--- src/rtl/counter_sequencer.sv ---
// counter_sequencer: programmable up/down counter controller.
// Sequences q from load_val to limit with one-shot or auto-reload behaviour,
// start/stop/clear commands, a one-cycle tc_pulse and a done level.
// Optional macro PRESCALE_EN adds a tick prescaler driven by presc_div;
// without it every RUN cycle is a tick and presc_div is ignored.
module counter_sequencer #(
  parameter int WIDTH   = 4,
  parameter int PRESC_W = 4
) (
  input  logic               clk,
  input  logic               rst,
  input  logic               start,
  input  logic               stop,
  input  logic               clear,
  input  logic [WIDTH-1:0]   load_val,
  input  logic [WIDTH-1:0]   limit,
  input  logic               dir,
  input  logic               auto_reload,
  input  logic [PRESC_W-1:0] presc_div,
  output logic [WIDTH-1:0]   q,
  output logic               busy,
  output logic               tc_pulse,
  output logic               done
);

  typedef enum logic [1:0] {
    IDLE  = 2'd0,
    RUN   = 2'd1,
    PAUSE = 2'd2,
    DONE  = 2'd3
  } state_t;

  state_t state;
  logic   tick;
  logic   start_cmd;

  // start only acts when stop is not asserted in the same cycle
  assign start_cmd = start & ~stop;

`ifdef PRESCALE_EN
  logic [PRESC_W-1:0] presc;

  assign tick = (presc == presc_div);

  // Prescaler: counts only in RUN, holds in PAUSE, restarts on fresh start
  always_ff @(posedge clk or negedge rst) begin
    if (!rst) begin
      presc <= '0;
    end else if (clear) begin
      presc <= '0;
    end else if ((state == IDLE || state == DONE) && start_cmd) begin
      presc <= '0;
    end else if (state == RUN && !stop) begin
      presc <= tick ? '0 : presc + 1'b1;
    end
  end
`else
  logic unused_presc_div;

  assign tick             = 1'b1;
  assign unused_presc_div = ^presc_div;
`endif

  // Main sequencer: command priority clear > stop > start, tick evaluation in RUN
  always_ff @(posedge clk or negedge rst) begin
    if (!rst) begin
      state    <= IDLE;
      q        <= '0;
      tc_pulse <= 1'b0;
    end else begin
      tc_pulse <= 1'b0;
      if (clear) begin
        state <= IDLE;
        q     <= '0;
      end else begin
        unique case (state)
          IDLE, DONE: begin
            if (start_cmd) begin
              state <= RUN;
              q     <= load_val;
            end
          end
          RUN: begin
            if (stop) begin
              state <= PAUSE;
            end else if (tick) begin
              if (q == limit) begin
                tc_pulse <= 1'b1;
                if (auto_reload) begin
                  q <= load_val;
                end else begin
                  state <= DONE;
                end
              end else if (dir) begin
                q <= q + 1'b1;
              end else begin
                q <= q - 1'b1;
              end
            end
          end
          PAUSE: begin
            if (start_cmd) begin
              state <= RUN;
            end
          end
          default: begin
            state <= IDLE;
          end
        endcase
      end
    end
  end

  // Status levels decoded from the registered state
  assign busy = (state == RUN) || (state == PAUSE);
  assign done = (state == DONE);

endmodule

--- config.mk ---
export PLATFORM = asap7
export DESIGN_NAME = counter_sequencer
export DESIGN_NICKNAME = d
export VERILOG_FILES = /design/src/rtl/counter_sequencer.sv
export SDC_FILE = /design/constraint.sdc
export NUM_CORES = 1
export LEC_CHECK = 0
export ABC_AREA = 0
export BUFFER_PORTS_ARGS = -buffer_cell BUFx4_ASAP7_75t_R
export CORE_UTILIZATION = 40
export CORNER = WC
export DETAILED_ROUTE_END_ITERATION = 8
export PLACE_DENSITY = 0.69
export REMOVE_ABC_BUFFERS = 1
export SLEW_MARGIN = 15
export SYNTH_ARGS = -nofsm -noshare
export SYNTH_HDL_FRONTEND = slang
export SYNTH_SLANG_ARGS = --single-unit
--- constraint.sdc ---
# times in ps, capacitances in fF
create_clock -name clk -period 670 [get_ports clk]
set_clock_uncertainty 5 [all_clocks]
set_input_delay 67 -clock clk [delete_from_list [all_inputs] [get_ports clk]]
set_output_delay 67 -clock clk [all_outputs]
set_load 3 [all_outputs]
==> results.yml, run 1 <==
yosys:
  synth.avg_cell_area_um2: 0.1282
  syn-cell-area_um2: 9.229
  yosysTopAreaCell: "DFFASRHQNx1"
  ys_seq_area_share_pct: 28.75
  synthTopCellsByArea: "DFFASRHQNx1 29%, AO21x1 7.6%, XNOR2x1 7.6%, INVx1 6.6%, OA21x2 6.6%"
  synth_warnings: 1
  async_reset_ff_share_pct: 100.0
  ys_seq_elements: 7
  synthCells: 72
  synth_top_cell_area_share_pct: 28.75
  synth_most_common_cell: "INVx1"
  synth-main-ff-cell: "DFFASRHQNx1"
  yosys-top-cells-count: "14 x INVx1, 8 x AO21x1, 7 x DFFASRHQNx1"
  synth_cell_types: 23
sta:
  slew_headroom_pct: 66.99
  grt_setup_unrepaired: "false"
  slew_viol_final: 0
  setup_viol: 0
  finalHoldViolations: 0
  timing.fmax_mhz: 2160
  postLayoutSetupSlackWorst_ps: 207.0
  period_minus_slack_ps: 463.0
  tightestPinTransition_ps: 105.6
  finalSetupTns_ps: 0
  min_period_over_period_pct: 69.10
final_layout:
  syn_to_final_growth_pct: 37.60
  drive_above_1_share_pct: 38.61
  nets: 122
  layoutNonFillerInstCount: 135
  n_antenna_cell: 0
  nFillCells: 152
worst_setup_path:
  path_class: "reg2reg"
  critical-path-max-stage-delay_ps: 122
  slowest_stage: "DFFASRHQNx1"
  r2r_slack_ps: 207
  critPathRequiredTime_ps: 684
  r2r_end: "q[3]"
  r2r_cells: 5
  crit_chain: "XNOR2x1 -> OR4x1 -> OR3x1 -> OA211x2 -> OAI22x1"
  crit-reg2reg-launch: "q[0]"
  startpoint: "q[0]"
  end_kind: "register"
  critPathMaxFanout: 9
  cp.arrival_ps: 477
  worst-path-buf-inv: 0
  cp_top_family: "simple AND/OR/NAND/NOR gates"
  start_kind: "register"
clock_network:
  root_buffer: "BUFx2"
  cts.sinks: 7
  clkTransAtPathRegs_ps: 21
  clock_latency_ps: 53
  cts_hold_buffers: 0
  cts_tree: "built"
  cts_buffers: 3
  cts_htree_levels: 1
  cts_setup_buffers: 0
  cts_resized: 0
  clock_path_buffers: 2
die:
  io_pins: 26
  die_width_um: 6.803
  core_um2: 21.81
  die-height_um: 6.803
  dieArea_um2: 46.28
  rows: 17
  initial_core_util_pct: 42.31
routing:
  wirelength_um: 168
  wl_per_cell_um: 1.244
  drtIter0Drc: 9
  drtPass1Iterations: 2
  ant_nets: 0
  drc: 0
  vias_per_cell: 5.393
  routed-via-count: 728
power_and_ir_drop:
  p_total_uw: 32.95
  p_leak_uw: 0.1302
  p_per_area_nw_per_um2: 2595
  peakVddDrop_mv: 0.8180
placement:
  gp_congestion: 0.4876
  numPortBuffers: 21
  dp_slack_ps: 205.3
  dp_hpwl_um: 145.7
  dp.cells: 131
global_routing:
  grt_overflow: 0
  grt_max_degree: 10
  grt_usage_pct: 5.199
  grt_pass1_vias: 784
  grt_pass1_wl_um: 294
run:
  maxCapViolCount: 0
outcome:
  outcome: "finished clean"
worst_hold_path:
  hp-class: "in2async"
## report_power, final
group / switching (µW) / internal, µW / leakage [µW]
Clock: 3.17 / 4.66 / 0.00377
Sequential: 1.65 / 7.85 / 0.0143
Combinational: 7.03 / 8.46 / 0.112
## kinds of logic after synthesis
kind of cell               count (synthesis)  share of synthesized area [%]
DFF                                        7                          28.75
adders and majority gates                  2                          3.633
and+or+nand+nor                           17                          19.12
other                                      1                         0.4739
buffers and inverters                     16                          9.005
AOI/OAI and AO/OA                         22                          26.22
xor gates and xnor gates                   7                          12.80
## state kept, by name (all words and copies together), names as in the netlist
signal	cells
q	4
state	2
tc_pulse	1
## layout make-up
type	count	area, µm²	area share (%)
Sequential cell	7	2.654	20.90
Multi-Input combinational cell	48	5.701	44.89
Inverter	14	0.6124	4.822
Tie cell	7	0.3062	2.411
Clock buffer	4	0.2916	2.296
Tap cell	34	0.9914	7.807
Timing Repair Buffer	21	2.143	16.88
## worst reg2reg max path, stage delays in order, from the launching register on
cell and delay, ps:
DFFASRHQNx1 122, XNOR2x1 46, OR4x1 97, OR3x1 73, OA211x2 67, OAI22x1 20
## placed cells by master (no fill, tap or decap), drive strengths merged
cell and instances:
BUF 25, DFFASRHQN 7, OA211 1, XOR2 1
OR4 4, AO21 8, AND3 1, NOR2 1
TIEHI 7, INV 14, FA 1, AOI21 2
MAJ 1, XNOR2 6, OA21 6, AOI211 1
OAI22 4, NAND2 1, AND2 3, NAND3 3
OR3 4
## routing by layer
| metal | part of all wire [%] | track usage, % | wire length, µm |
|---|---|---|---|
| M6 | 0 | 0 | 0 |
| M7 | 0 | 0 | 0 |
| M2 | 35 | 9.503 | 59 |
| M3 | 49 | 10.62 | 82 |
| M4 | 5.4 | 1.335 | 9 |
| M5 | 10 | 4.098 | 17 |
## worst max path at each step
stage                 to  slack [ps]  cells after the start
floorplan           q[2]         228                      7
global placement    q[3]         206                      5
detailed placement  q[3]         205                      5
CTS                 q[3]         203                      5
global route        q[3]         190                      5
finish              q[3]         207                      5
## stage by stage
| stage | instance area [µm²] | hold WS [ps] | utilization, % |
|---|---|---|---|
| after global placement | 12.41 | 65.85 | 56.89 |
| after global routing | 12.70 | 4.499 | 58.22 |
| after detailed placement | 12.41 | 65.74 | 56.89 |
| after CTS | 12.70 | 7.010 | 58.22 |
| final | 12.70 | 7.046 | 58.22 |
| after floorplan | 9.273 | 33.75 | - |
No activity file was read; power rests on OpenSTA's default activity.
==> run 2, diff against run 1 <==
clock period = 450 ps   (was 670 ps; I/O delays follow)
==> run 2 against run 1 <==
Worst hold slack is essentially flat. Final cell count increased by 4.4%. Core utilization rose by 2.1 points. First-iteration DRC count is 33% higher. Clock power increased by 51%. Sequential power rose by 43%. Worst setup slack got worse by 180 ps. Combinational power is 64% higher. Via count is 1.8% higher. Routed wire length up 3.6%. Power grew 55%.
==> results.yml, run 2 (same netlist as run 1, synthesis figures left out) <==
power_and_ir_drop:
  seq_power_share_pct: 26.7
  clockPowerShare_pct: 23.1
  intPower_uw: 32.51
  p_per_area_nw_per_um2: 3871
  p_sw_share_pct: 35.88
  switchingPower_uw: 18.26
  combPwrFrac_pct: 50.2
  p_leak_uw: 0.1379
  peakVddDrop_mv: 1.415
worst_setup_path:
  critical-path-max-stage-delay_ps: 113
  cp.depth: 7
  worst_path_most_repeated_cell: "XNOR2x2"
  critPathRequiredTime_ps: 468
  critPathMaxFanout: 4
  cp_top_family: "flip-flops"
  cp.arrival_ps: 439
  path_class: "reg2reg"
  r2r_end: "q[2]"
  end_kind: "register"
  r2r_cells: 7
  crit_chain: "INVx1 -> FAx1 -> XNOR2x2 -> XNOR2x2 -> AND3x1 -> AOI21x1 -> OAI22x1"
  crit_path_end: "q[2]"
  worst-path-buf-inv: 1
  slowest_stage: "DFFASRHQNx1"
  startpoint: "q[1]"
  start_kind: "register"
  r2r_slack_ps: 29
  crit-reg2reg-launch: "q[1]"
clock_network:
  cts_resized: 0
  cts_htree_levels: 1
  cts_setup_buffers: 0
  clkTransAtPathRegs_ps: 21
  clock_latency_ps: 53
  cts_hold_buffers: 1
  root_buffer: "BUFx2"
  cts_buffers: 3
  cts_tree: "built"
  cts.sinks: 7
  clock_path_buffers: 2
routing:
  drc: 0
  routed-via-count: 741
  wl_m2_um: 60
  ant_nets: 0
  wl_per_cell_um: 1.234
  vias_per_cell: 5.255
  drtIter0Drc: 12
  routed-wl-m3_um: 86
  wirelength_um: 174
  drtPass1Iterations: 3
  highest_layer: "M5"
  wl_m4_um: 12
sta:
  period_minus_slack_ps: 421.5
  finalHoldViolations: 0
  slew_headroom_pct: 74.39
  postLayoutSetupSlackWorst_ps: 28.50
  finalSetupTns_ps: 0
  min_period_over_period_pct: 93.67
  timing.fmax_mhz: 2372
  tightestPinTransition_ps: 81.95
  slew_viol_final: 0
  grt_setup_unrepaired: "false"
  setup_viol: 0
final_layout:
  reg.largest.list: "q: 4 flops, state: 2 flops, tc_pulse: 1 flops"
  largest_reg_flops: 4
  layoutNonFillerInstCount: 141
  max_flop_register: "q"
  syn_to_final_growth_pct: 42.50
  drive_above_1_share_pct: 42.06
  nets: 128
  final_util_pct: 60.29
  n_antenna_cell: 0
  layout_common_cells: "21 x BUFx4, 14 x INVx1, 9 x BUFx2"
  final_common_cell: "BUFx4"
  nFillCells: 142
global_routing:
  grt_pass1_vias: 739
  grt_pass1_wl_um: 289
  grt_max_degree: 9
  grt_usage_pct: 5.164
  grt_overflow: 0
placement:
  dp_slack_ps: 28.10
  numPortBuffers: 21
  gp_congestion: 0.4731
  dp_hpwl_um: 151.2
  dp.cells: 136
die:
  die-height_um: 6.803
  die_width_um: 6.803
  io_pins: 26
  rows: 17
  dieArea_um2: 46.28
  core_um2: 21.81
  initial_core_util_pct: 42.31
outcome:
  outcome: "finished clean"
run:
  maxCapViolCount: 0
worst_hold_path:
  hp-class: "in2async"
## run 2: cell types whose count changed in the layout (fill, tap and decap cells not counted), sizes merged
| cell | change |
|---|---|
| BUF | +6 |
## run 2: layer usage
metal / vias up / track usage (%)
M7: - / 0
M6: 0 / 0
M5: 0 / 3.805
M4: 20 / 1.430
M3: 38 / 10.11
M2: 385 / 10.10
M1: 298 / -
## run 2: worst min path at each step
stage	cells after the start	end	start	slack, ps
finish	2	q[0]	rst	7
global route	2	q[0]	rst	5
CTS	2	q[0]	rst	6
detailed placement	1	q[1]	rst	44
global placement	1	q[2]	rst	44
floorplan	0	q[0]	rst	12
## run 2: worst reg2reg max path: cells and delay by family, from the launching register on
| kind | cells | stage delay (ps) |
|---|---|---|
| xor+xnor | 2 | 107 |
| fa+ha+maj | 1 | 43 |
| compound gates | 2 | 41 |
| flops | 1 | 113 |
| simple gates | 1 | 39 |
| buf+inv | 1 | 43 |
## run 2: final cells by class
| type | instances | area (µm²) | area share, % |
|---|---|---|---|
| clock buffers | 4 | 0.2916 | 2.217 |
| inverters | 14 | 0.6124 | 4.656 |
| multi-input cells | 48 | 5.701 | 43.35 |
| flip-flops and latches | 7 | 2.654 | 20.18 |
| well taps | 34 | 0.9914 | 7.539 |
| tie cells | 7 | 0.3062 | 2.328 |
| repair buffers | 27 | 2.595 | 19.73 |
## run 2: power groups by stage
stage	Clock [µW]	Sequential, µW	Combinational (µW)
after floorplan	0	13.9	16.3
after global placement	0	13.8	25.3
after detailed placement	0	13.8	25.5
after CTS	11.9	13.6	25.7
after global routing	12.4	13.7	26.7
final	11.8	13.6	25.6
## run 2: stage by stage
stage	area [µm²]	total power [µW]	hold WS, ps
2_1_floorplan	9.273	30.19	11.75
5_1_grt	13.15	52.76	4.969
3_3_place_gp	12.79	39.12	43.79
4_1_cts	13.15	51.22	6.140
6_report	13.15	50.91	7.076
3_5_place_dp	12.79	39.29	43.71
